### config.mk
export PLATFORM = ihp-sg13g2
export DESIGN_NAME = seq_detect_event_logger
export DESIGN_NICKNAME = d
export VERILOG_FILES = /design/src/rtl/seq_detect_event_logger.sv
export SDC_FILE = /design/constraint.sdc
export NUM_CORES = 1
export LEC_CHECK = 0
export ABC_AREA = 1
export BUFFER_PORTS_ARGS = -buffer_cell sg13g2_buf_2
export CORE_UTILIZATION = 35
export DETAILED_ROUTE_END_ITERATION = 10
export GPL_TIMING_DRIVEN = 0
export PLACE_DENSITY_LB_ADDON = 0.1
export SETUP_SLACK_MARGIN = 0.05
export SYNTH_ARGS = -nofsm -noshare
export SYNTH_HDL_FRONTEND = slang
export SYNTH_SLANG_ARGS = --single-unit
### constraint.sdc
create_clock -name clk -period 1.75 [get_ports clk]
set_input_delay 0.175 -clock clk [delete_from_list [all_inputs] [get_ports clk]]
set_output_delay 0.175 -clock clk [all_outputs]
set_load 0.02 [all_outputs]
### src/rtl/seq_detect_event_logger.sv
// rtl/seq_detect_event_logger.sv - counts 1010 detector matches and logs their bit positions in a show-ahead FIFO
//
// Ports:
//   clk, rst     single clock, synchronous active-high reset
//   en           bit stream active; bit position advances only when 1
//   det_in       match pulse from the sequence detector, aligned with the current bit
//   clr          synchronous soft clear, same effect as rst
//   rd_en        pop request for the FIFO head
//   rd_data      timestamp at the FIFO head (0 when empty)
//   empty, full  FIFO occupancy flags
//   level        number of entries held, 0..DEPTH
//   det_count    saturating count of accepted detections
//   overflow     sticky flag, a detection was dropped because the FIFO was full
module seq_detect_event_logger #(
    parameter int TS_W   = 16,
    parameter int CNT_W  = 16,
    parameter int DEPTH  = 4,
    parameter int ADDR_W = 2
) (
    input  logic              clk,
    input  logic              rst,
    input  logic              en,
    input  logic              det_in,
    input  logic              clr,
    input  logic              rd_en,
    output logic [TS_W-1:0]   rd_data,
    output logic              empty,
    output logic              full,
    output logic [ADDR_W:0]   level,
    output logic [CNT_W-1:0]  det_count,
    output logic              overflow
);

    localparam logic [ADDR_W:0]  DEPTH_L = (ADDR_W + 1)'(DEPTH);
    localparam logic [CNT_W-1:0] CNT_MAX = '1;

    logic [TS_W-1:0]   bit_pos_q, bit_pos_d;
    logic [CNT_W-1:0]  det_count_q, det_count_d;
    logic              overflow_q, overflow_d;
    logic [ADDR_W-1:0] wptr_q, wptr_d;
    logic [ADDR_W-1:0] rptr_q, rptr_d;
    logic [ADDR_W:0]   level_q, level_d;
    logic [TS_W-1:0]   mem_q [DEPTH];
    logic [TS_W-1:0]   mem_d [DEPTH];

    logic accept;
    logic is_empty;
    logic is_full;
    logic pop;
    logic push;

    always_comb begin
        accept   = en & det_in;
        is_empty = (level_q == '0);
        is_full  = (level_q == DEPTH_L);
        pop      = rd_en & ~is_empty;
        // A pop in the same cycle frees the head slot, so a full FIFO can still take the push.
        push     = accept & (~is_full | pop);

        bit_pos_d   = bit_pos_q;
        det_count_d = det_count_q;
        overflow_d  = overflow_q;
        wptr_d      = wptr_q;
        rptr_d      = rptr_q;
        level_d     = level_q;
        mem_d       = mem_q;

        if (clr) begin
            bit_pos_d   = '0;
            det_count_d = '0;
            overflow_d  = 1'b0;
            wptr_d      = '0;
            rptr_d      = '0;
            level_d     = '0;
            for (int i = 0; i < DEPTH; i++) begin
                mem_d[i] = '0;
            end
        end else begin
            if (en) begin
                bit_pos_d = bit_pos_q + 1'b1;
            end
            if (accept && det_count_q != CNT_MAX) begin
                det_count_d = det_count_q + 1'b1;
            end
            if (accept && !push) begin
                overflow_d = 1'b1;
            end
            if (push) begin
                // Timestamp is the position of the matching bit, before this cycle's increment.
                mem_d[wptr_q] = bit_pos_q;
                wptr_d        = wptr_q + 1'b1;
            end
            if (pop) begin
                rptr_d = rptr_q + 1'b1;
            end
            case ({push, pop})
                2'b10:   level_d = level_q + 1'b1;
                2'b01:   level_d = level_q - 1'b1;
                default: level_d = level_q;
            endcase
        end
    end

    always_ff @(posedge clk) begin
        if (rst) begin
            bit_pos_q   <= '0;
            det_count_q <= '0;
            overflow_q  <= 1'b0;
            wptr_q      <= '0;
            rptr_q      <= '0;
            level_q     <= '0;
            for (int i = 0; i < DEPTH; i++) begin
                mem_q[i] <= '0;
            end
        end else begin
            bit_pos_q   <= bit_pos_d;
            det_count_q <= det_count_d;
            overflow_q  <= overflow_d;
            wptr_q      <= wptr_d;
            rptr_q      <= rptr_d;
            level_q     <= level_d;
            mem_q       <= mem_d;
        end
    end

    // Show-ahead head, masked so a stale slot never leaks out while empty.
    assign rd_data   = is_empty ? '0 : mem_q[rptr_q];
    assign empty     = is_empty;
    assign full      = is_full;
    assign level     = level_q;
    assign det_count = det_count_q;
    assign overflow  = overflow_q;

endmodule

==> key figures, run 1 <==
STA
  – Max-fanout violation count: 1
  – Worst Tran Pin Value: 248 ps
  – Worst rel slew slack: 90.1%
  – FMAX: 0.628 GHz
  – # setup viols final: 0
  – Final Hold Fails: 0
  – RSZ-0062 raised after global routing: yes
  – Worst setup margin: 158 ps
  – Setup_tns: 0 ps
  – Fin. max-slew vios: 0
  – Layout Skew: 3.01 ps
  – Hold_ws: 93.4 ps
  – Tmin final: 1590 ps
  – Fin crit share: 91.0%

Place
  – Post-place setup slack: -327 ps
  – Dpl hpwl: 17,100 µm
  – Port bufs: 43
  – DP Area: 0.0107 mm²
  – Placed insts: 803
  – GP Congestion: 0.485

Layout
  – Multi-input gate area: 0.00341 mm²
  – Share of layout cells above drive strength 1: 14.2%
  – FF+latch area: 0.00511 mm²
  – N_diodes: 0
  – Fill count: 1,618
  – P&R area growth vs syn: 29.7%
  – Layout Nets: 875
  – Non-Filler Instances: 875
  – Final Instance Area: 0.0121 mm²

Worst setup path
  – Worst Setup Start Kind: flip-flop
  – FF-to-FF Start: bit_pos_q[0]
  – CP peak stage delay: 190 ps
  – Reg2reg path depth: 11
  – CP required: 1940 ps
  – CP Max Fanout: 4
  – Arr. time, crit path: 1780 ps
  – CP top delay family: simple AND/OR/NAND/NOR gates
  – Buf/Inv on CP: 2
  – Crit-path slowest cell: dfrbpq_1
  – Reg2reg end: bit_pos_q[15]
  – CP Capture Type: flip-flop
  – Reg-to-reg slack, setup: 160 ps
  – Critical-path cell list: buf_8 -> nand3_1 -> nor2_2 -> nand4_1 -> nor3_2 -> nand4_1 -> nor3_2 -> nand3_1 -> buf_1 -> nor2_1 -> nor2_1
  – Kind of critical path: reg2reg

Synth
  – Synth area leaders: dfrbpq_1 55%, a21oi_1 13%, o21ai_1 9.8%, inv_1 5.7%, nor2_1 3.4%
  – Mux cell area share after synthesis: 0%
  – Simple-Gate Fraction of Synth Area: 12.4%
  – Sequential share of the synthesized area: 54.7%
  – Post-synth cell types: 20
  – Main combinational cell family by area after synthesis: compound AO/OA/AOI/OAI gates
  – Post-synthesis compound-gate area fraction: 22.7%
  – Most frequent cell after synthesis: a21oi_1
  – Top cells by count, synth: 132 x a21oi_1, 104 x dfrbpq_1, 101 x o21ai_1
  – Most used DFF post-synth: dfrbpq_1
  – XOR/XNOR Fraction of Synth Area: 0.624%
  – Syn Area/Cell: 15.0 µm²
  – Mapped cell area: 0.00931 mm²
  – Mapped Cells: 622
  – FF+latch count, synth: 104
  – Top-area cell type share of the netlist area: 54.7%
  – Cell taking the most area after synthesis: dfrbpq_1
  – Yosys Warn Count: 1

Power and ir drop
  – Power per Cell Area: 457 mW/mm²
  – Lkg Pwr: 0.902 µW
  – Maximum VDD drop: 0.0174 V

Global route
  – GRT overflow: 0
  – Largest net degree at the start of global routing: 17
  – Number of global-route vias before repair: 4,879
  – Grt peak-use layer: Metal2
  – GR Metal4 Demand/Resource: 0.226%
  – GRT Overall Usage: 7.56%
  – Metal3 global-route usage: 11.9%
  – Initial antenna violation count: 0
  – First-pass GRT wire length: 32,800 µm
  – GR Metal2 Demand/Resource: 18.9%

Outcome
  – Failing checks: fanout limit
  – Status: finished with violations

Clock tree
  – Number of CTS-inserted buffers: 17
  – Clk Latency, worst-skew pair: 300 ps
  – TritonCTS clock tree: done
  – CTS sink cnt: 104
  – Clock Path Buffers: 2
  – Hold_buf cts: 0
  – H-Tree Depth: 4
  – Root Driver: buf_8
  – Clock-pin transition on the worst setup and hold timing paths: 30 ps

Route
  – Final WL: 21,500 µm
  – DRC violations left: 0
  – DR WL/cell: 24.6 µm
  – Vias per Instance: 5.42
  – Final ANT Viol Nets: 0
  – Pre-antenna DRT Iters: 4
  – Vias: 4,744
  – 1st-iter DRT viols: 225

Floorplan
  – Core Rows: 42
  – DIE AREA: 0.0392 mm²
  – Die width: 198 µm
  – IO Pins: 44
  – Tapcells: 0
  – Chip height: 198 µm
  – Initial Util: 36.0%
  – Core box area: 0.0258 mm²

Worst hold path
  – Hold Path Depth: 3
  – Hold path start: en
  – Hold/Removal Path Class: in2reg
  – Worst Hold End: bit_pos_q[0]

Flow run
  – Max Cap Viol: 0
[cells in the final DEF, fill, tap and decap left out]
master / netlist / layout
buf_8: 1 / 5
inv_2: 0 / 2
nor2b_2: 0 / 1
buf_2: 1 / 61
dfrbpq_2: 0 / 6
a21oi_2: 0 / 3
nand2_1: 41 / 31
inv_4: 0 / 1
dfrbpq_1: 104 / 98
inv_1: 97 / 102
nand3_1: 16 / 16
xnor2_1: 4 / 4
o21ai_1: 101 / 101
buf_1: 40 / 98
buf_16: 0 / 17
nor3_1: 22 / 21
nand2_2: 1 / 11
nor3_2: 5 / 6
nand4_1: 3 / 3
nor2b_1: 3 / 2
tiehi: 1 / 104
nor2_2: 1 / 6
a21oi_1: 132 / 129
nor2_1: 44 / 39
buf_4: 2 / 5
and2_1: 3 / 3
[state kept, by name (all words and copies together) (netlist names)]
signal     count
overflow       1
det_count     16
mem_q         64
bit_pos_q     16
level          3
rptr_q         2
wptr_q         2
[worst max-delay path by stage]
stage	slack [ps]	endpoint	cells after the start	startpoint
6_report	160	bit_pos_q[15]	11	bit_pos_q[0]
5_1_grt	-30	bit_pos_q[15]	11	bit_pos_q[0]
4_1_cts	40	det_count[8]	13	det_count[0]
3_5_place_dp	-330	det_count[8]	13	det_count[1]
3_3_place_gp	-120	det_count[8]	12	det_count[1]
2_1_floorplan	200	det_count[0]	12	det_count[1]
[area by class of cell]
type                    instances  share of cell area [%]
inverters                      97                    4.45
clock buffers                  17                    6.21
clock inverters                 8                   0.361
flip-flops and latches        104                    42.3
tie cells                     104                    6.25
multi-input cells             376                    28.2
repair buffers                126                    9.24
plain buffers                  43                    2.99
[metal layers]
| layer | part of all wire (%) | wire (µm) |
|---|---|---|
| Metal5 | 0.079 | 17 |
| Metal2 | 53 | 11400 |
| Metal4 | 3.7 | 793 |
| Metal3 | 43 | 9310 |
[kinds of logic (layout without fill, tap and decap cells)]
family / Yosys count / count (layout)
AND/OR/NAND/NOR: 139 / 139
buffers and inverters: 141 / 291
flip-flops: 104 / 104
XOR/XNOR: 4 / 4
AO/OA/AOI/OAI: 233 / 233
other: 1 / 104
[power by group]
part	switching [µW]	total (µW)	internal (µW)
Sequential	6.85	3250	3240
Clock	705	2090	1380
Combinational	134	184	50.5
[repair_timing]
item | 4_1_cts | 5_1_grt
cloned | 0 | 0
pin swaps | 16 | 22
setup buffers | 49 | 21
resized for setup | 20 | 44
endpoints found under the setup margin | 30 | 92
[per-stage QoR]
| step | util, % | total power (µW) |
|---|---|---|
| after floorplan | - | 3390 |
| after global placement | 40.4 | 3430 |
| after detailed placement | 41.4 | 3450 |
| after CTS | 46.0 | 5550 |
| after global routing | 46.7 | 5680 |
| final | 46.7 | 5520 |
[worst min-delay path, stage by stage]
cell	delay [ps]
buf_2	80
nor2_1	60
nor3_1	40
Note: power is estimated with default switching activity, not from simulation.
==> run 2: changes to the inputs <==
CORE_ASPECT_RATIO = 0.7   (was unset)
clock period = 1.3 ns   (was 1.75 ns; I/O delays follow)
==> key figures, run 2 (same netlist as run 1, synthesis figures left out) <==
Global route
  – GRT Overall Usage: 8.27% (+0.70 points)
  – First-pass GRT wire length: 36,100 µm (+10%)
  – Number of global-route vias before repair: 5,264 (+7.9%)
  – Initial antenna violation count: 0 (unchanged)
  – Largest net degree at the start of global routing: 17 (unchanged)
  – GRT overflow: 0 (unchanged)

Layout
  – Layout Nets: 935 (+6.9%)
  – N_diodes: 0 (unchanged)
  – Final Instance Area: 0.0138 mm² (+15%)
  – Max FFs per register: 64 (unchanged)
  – Share of layout cells above drive strength 1: 24.8% (+11 points)
  – P&R area growth vs syn: 48.8%
  – Most frequent cells in the layout: 123 x buf_1, 104 x tiehi, 101 x o21ai_1, 101 x a21oi_1, 93 x dfrbpq_1
  – Fill count: 1,457 (-10%)
  – Commonest non-fill, non-tap cell in the layout: buf_1
  – Largest reg by FF count: mem_q

STA
  – Worst setup margin: -337 ps (-495 ps)
  – Worst rel slew slack: 89.7% (-0.40 points)
  – Setup_tns: -5010 ps (-5010 ps)
  – # setup viols final: 23 (+23)
  – FMAX: 0.611 GHz (-2.7%)
  – Layout Skew: 6.66 ps (+3.65 ps)
  – Tmin final: 1640 ps (+44.6 ps)
  – Worst Tran Pin Value: 258 ps (+10.1 ps)
  – Fin. max-slew vios: 0 (unchanged)
  – RSZ-0062 raised after global routing: yes
  – Final Hold Fails: 0 (unchanged)
  – Hold_ws: 65.8 ps (-27.6 ps)
  – Fin crit share: 126% (+35 points)
  – Max-fanout violation count: 1 (unchanged)

Place
  – Dpl hpwl: 17,600 µm (+2.6%)
  – DP Area: 0.0107 mm² (+0.41%)
  – Port bufs: 43 (unchanged)
  – GP Congestion: 0.453 (-6.6%)

Clock tree
  – Clk Latency, worst-skew pair: 300 ps (about the same)
  – H-Tree Depth: 4 (unchanged)
  – TritonCTS clock tree: done
  – Clock Path Buffers: 2 (unchanged)
  – CTS sink cnt: 104 (unchanged)
  – Hold_buf cts: 0 (unchanged)
  – Clock-pin transition on the worst setup and hold timing paths: 30 ps (about the same)
  – Root Driver: buf_8
  – Number of CTS-inserted buffers: 17 (unchanged)

Worst setup path
  – CP peak stage delay: 190 ps (about the same)
  – Buf/Inv on CP: 3 (+1)
  – Arr. time, crit path: 1820 ps (+40 ps)
  – CP most frequent cell: nor3_2
  – CP top delay family: simple AND/OR/NAND/NOR gates
  – Worst Setup Start Kind: flip-flop
  – CP Max Fanout: 8 (+4)
  – Crit-path slowest cell: dfrbpq_2
  – CP required: 1480 ps (-460 ps)
  – Critical-path cell list: nand2_2 -> nor3_2 -> nand4_1 -> nor3_2 -> nand3_1 -> nor3_2 -> nand3_1 -> buf_4 -> buf_8 -> nand2_2 -> buf_1 -> a21oi_2
  – Kind of critical path: reg2reg
  – CP Capture Type: flip-flop

Route
  – DR WL/cell: 25.6 µm (+4.2%)
  – Final WL: 24,100 µm (+12%)
  – DRC violations left: 0 (unchanged)
  – 1st-iter DRT viols: 283 (+26%)
  – Final ANT Viol Nets: 0 (unchanged)
  – Vias per Instance: 5.43 (+0.24%)
  – DR WL Metal4: 798 µm (+0.63%)
  – Pre-antenna DRT Iters: 4 (unchanged)
  – Metal2 Wirelength: 11,900 µm (+4.4%)
  – Metal3 WL: 11,400 µm (+23%)
  – Vias: 5,114 (+7.8%)

Floorplan
  – DIE AREA: 0.0394 mm² (+0.46%)
  – Chip height: 171 µm (-13%)
  – Die width: 230 µm (+16%)
  – Initial Util: 36.2% (+0.16 points)
  – IO Pins: 44 (unchanged)
  – Tapcells: 0 (unchanged)
  – Core box area: 0.0257 mm² (-0.44%)
  – Core Rows: 35 (-17%)

Flow run
  – Max Cap Viol: 0 (unchanged)

Outcome
  – Status: finished with violations
  – Failing checks: fanout limit, setup timing

Power and ir drop
  – Lkg Pwr: 0.835 µW (-7.5%)
  – Maximum VDD drop: 0.00710 V (-59%)
  – Power per Cell Area: 552 mW/mm² (+21%)

Worst hold path
  – Hold/Removal Path Class: in2reg
==> run 2: worst paths after layout <==
path	from	to	slack, ps	depth (start not counted)
max reg2reg	det_count[1]	det_count[0]	-340	12
min	en	bit_pos_q[0]	70	3
max	det_count[1]	det_count[0]	-340	12
min reg2reg	mem_q[58]	mem_q[58]	290	2
==> run 2: routing by layer <==
metal | track usage, % | share of wire [%] | up-vias
Metal1 | - | - | 2666
Metal4 | 0.359 | 3.3 | 2
Metal3 | 14.2 | 47 | 128
Metal5 | 0 | 0.0083 | -
Metal2 | 19.0 | 49 | 2318
==> run 2: timing repair <==
item / 4_1_cts / 5_1_grt
setup endpoints to repair: 111 / 100
endpoints found under the hold margin: 0 / 0
setup buffers: 102 / 54
resized for setup: 142 / 98
pin swaps: 44 / 50
==> run 2: worst register-to-register path, stage by stage, from the launching register on <==
cell	delay [ps]
dfrbpq_2	190
nand2_2	70
nor3_2	130
nand4_1	170
nor3_2	140
nand3_1	150
nor3_2	110
nand3_1	110
buf_4	110
buf_8	80
nand2_2	100
buf_1	110
a21oi_2	50
==> run 2: cell type report <==
type                    instances  area (µm²)  area share, %
tie cells                     104         755           5.45
clock inverters                 8        43.5          0.315
flip-flops and latches        104        5110           36.9
inverters                      97         562           4.06
multi-input cells             376        3670           26.5
repair buffers                191        2280           16.5
clock buffers                  23         793           5.73
plain buffers                  38         626           4.52
==> run 2: metrics by stage <==
| step | total power, µW | worst slack [ps] | utilization (%) | cells |
|---|---|---|---|---|
| 6_report | 7640 | -337 | 53.8 | 941 |
| 2_1_floorplan | 4560 | -167 | - | 725 |
| 3_5_place_dp | 4650 | -674 | 41.8 | 803 |
| 5_1_grt | 7830 | -491 | 53.8 | 941 |
| 4_1_cts | 7630 | -421 | 50.8 | 922 |
| 3_3_place_gp | 4630 | -475 | 40.8 | 768 |
==> run 2: power breakdown <==
| part | switching [µW] | internal (µW) |
|---|---|---|
| logic | 209 | 130 |
| clock network | 1010 | 1910 |
| registers | 8.77 | 4370 |
| total | 1230 | 6410 |
==> run 3: changes to the inputs <==
clock period = 1.65 ns   (was 1.3 ns; I/O delays follow)
==> key figures, run 3 (same netlist as run 1, synthesis figures left out) <==
STA
  – Setup_tns: -178 ps (+4830 ps)
  – Tmin final: 1730 ps (+90.9 ps)
  – Final Hold Fails: 0 (unchanged)
  – Worst rel slew slack: 89.7% (about the same)
  – Fin. max-slew vios: 0 (unchanged)
  – RSZ-0062 raised after global routing: yes
  – Max-fanout violation count: 1 (unchanged)
  – Fin crit share: 105% (-21 points)
  – FMAX: 0.579 GHz (-5.3%)
  – Worst setup margin: -77.9 ps (+259 ps)
  – Worst Tran Pin Value: 258 ps (-0.375 ps)
  – Hold_ws: 100 ps (+34.5 ps)
  – Layout Skew: 3.67 ps (-2.99 ps)
  – # setup viols final: 4 (-83%)

Worst setup path
  – Kind of critical path: reg2reg
  – Arr. time, crit path: 1890 ps (+70 ps)
  – CP Capture Type: flip-flop
  – FF-to-FF Start: det_count[0]
  – CP startpoint: det_count[0]
  – CP required: 1820 ps (+340 ps)
  – CP Max Fanout: 2 (-6)
  – Worst Setup Start Kind: flip-flop

Layout
  – P&R area growth vs syn: 32.2%
  – Layout Nets: 900 (-3.7%)
  – Commonest non-fill, non-tap cell in the layout: a21oi_1
  – Non-Filler Instances: 900 (-4.4%)
  – Largest reg by FF count: mem_q
  – Max FFs per register: 64 (unchanged)
  – N_diodes: 0 (unchanged)
  – Fill count: 1,564 (+7.3%)
  – Most frequent cells in the layout: 124 x a21oi_1, 123 x buf_1, 104 x tiehi
  – Share of layout cells above drive strength 1: 15.4% (-9.3 points)

Clock tree
  – TritonCTS clock tree: done
  – Clock-pin transition on the worst setup and hold timing paths: 30 ps (about the same)
  – Clk Latency, worst-skew pair: 300 ps (about the same)
  – Root Driver: buf_8
  – H-Tree Depth: 4 (unchanged)
  – Clock Path Buffers: 2 (unchanged)
  – CTS sink cnt: 104 (unchanged)
  – Number of CTS-inserted buffers: 17 (unchanged)

Floorplan
  – Core Rows: 35 (unchanged)
  – Core box area: 0.0257 mm² (unchanged)
  – Tapcells: 0 (unchanged)
  – DIE AREA: 0.0394 mm² (unchanged)
  – IO Pins: 44 (unchanged)
  – Die width: 230 µm (unchanged)
  – Chip height: 171 µm (unchanged)
  – Initial Util: 36.2% (unchanged)

Place
  – GP Congestion: 0.445 (-1.7%)
  – Placed insts: 803 (unchanged)
  – Port bufs: 43 (unchanged)
  – Post-place setup slack: -397 ps (+277 ps)
  – Dpl hpwl: 17,300 µm (-1.4%)

Route
  – Metal3 WL: 10,900 µm (-4.9%)
  – DR WL/cell: 24.8 µm (-3.2%)
  – Vias: 4,856 (-5.0%)
  – DR WL Metal4: 497 µm (-38%)
  – 1st-iter DRT viols: 234 (-17%)
  – Pre-antenna DRT Iters: 4 (unchanged)
  – Final ANT Viol Nets: 0 (unchanged)
  – Metal2 Wirelength: 10,900 µm (-8.0%)
  – Final WL: 22,300 µm (-7.5%)
  – DRC violations left: 0 (unchanged)
  – Vias per Instance: 5.40 (-0.72%)

Power and ir drop
  – Maximum VDD drop: 0.00687 V (-3.3%)
  – Power per Cell Area: 478 mW/mm² (-13%)
  – Lkg Pwr: 0.889 µW (+6.5%)

Global route
  – Largest net degree at the start of global routing: 17 (unchanged)
  – GRT Overall Usage: 7.73% (-0.53 points)
  – GRT overflow: 0 (unchanged)
  – Number of global-route vias before repair: 4,930 (-6.3%)
  – First-pass GRT wire length: 33,900 µm (-6.2%)
  – Initial antenna violation count: 0 (unchanged)

Outcome
  – Status: finished with violations
  – Failing checks: fanout limit, setup timing

Worst hold path
  – Hold path start: rd_en
  – Hold/Removal Path Class: in2reg

Flow run
  – Max Cap Viol: 0 (unchanged)
==> run 3: changes by cell type in the layout (fill, tap and decap cells not counted), moves of 5 or more <==
cell / previous run / this run
inv_1: 92 / 98
nor3_2: 12 / 7
a21oi_1: 101 / 124
a21oi_2: 31 / 8
nor2_1: 30 / 36
nand2_2: 19 / 11
buf_2: 54 / 62
nand2_1: 23 / 31
buf_4: 9 / 4
nor3_1: 15 / 20
buf_16: 29 / 17
nor2_2: 15 / 9
buf_8: 37 / 5
==> run 3: report_power, final <==
group,total [µW],internal (µW),switching [µW]
sequential,3450,3440,7.33
combinational,202,55.5,146
clock,2230,1470,761
total,5870,4960,914
==> run 3: path summary, 6_finish.rpt <==
check,depth (start not counted),slack (ps),end
max,21,-80,det_count[2]
min,4,100,overflow
max reg2reg,21,-80,det_count[2]
min reg2reg,2,290,mem_q[57]
==> run 3: final cells by class <==
| cell class | instances | area (µm²) | share of cell area [%] |
|---|---|---|---|
| clock inverter | 8 | 43.5 | 0.354 |
| sequential | 104 | 5110 | 41.5 |
| tie | 104 | 755 | 6.14 |
| multi-input combinational | 376 | 3450 | 28.1 |
| buffer | 43 | 365 | 2.96 |
| timing repair buffer | 151 | 1290 | 10.5 |
| clock buffer | 17 | 749 | 6.09 |
| inverter | 97 | 541 | 4.40 |
==> run 3: per-stage QoR <==
| stage | utilization, % | cell area [µm²] | power (µW) |
|---|---|---|---|
| final | 47.8 | 12300 | 5870 |
| after global routing | 47.8 | 12300 | 6030 |
| after CTS | 46.8 | 12000 | 5900 |
| after floorplan | - | 10100 | 3590 |
| after detailed placement | 41.6 | 10700 | 3660 |
| after global placement | 40.6 | 10400 | 3640 |
==> run 3: per-layer routing <==
| metal | track usage (%) | share of wire [%] |
|---|---|---|
| Metal2 | 17.5 | 49 |
| Metal4 | 0.0112 | 2.2 |
| Metal5 | 0 | 0.063 |
| Metal3 | 13.7 | 49 |
==> run 3: what timing repair did <==
action,CTS,global route
endpoints found under the setup margin,47,96
setup buffers,68,34
resized for setup,37,37
pin swaps,16,19
hold buffers,0,0
==> run 3: worst max-delay path, stage by stage, from the launching register on <==
cell and delay [ps]:
dfrbpq_2 190, nand2_2 50, buf_1 70, buf_1 60, buf_1 60, buf_1 70, buf_1 60, buf_1 70
buf_1 70, buf_1 60, buf_1 60, buf_1 60, buf_1 60, buf_1 70, buf_1 70, buf_1 60
buf_1 60, buf_1 60, buf_1 90, xnor2_1 90, nand3_1 90, a21oi_1 80
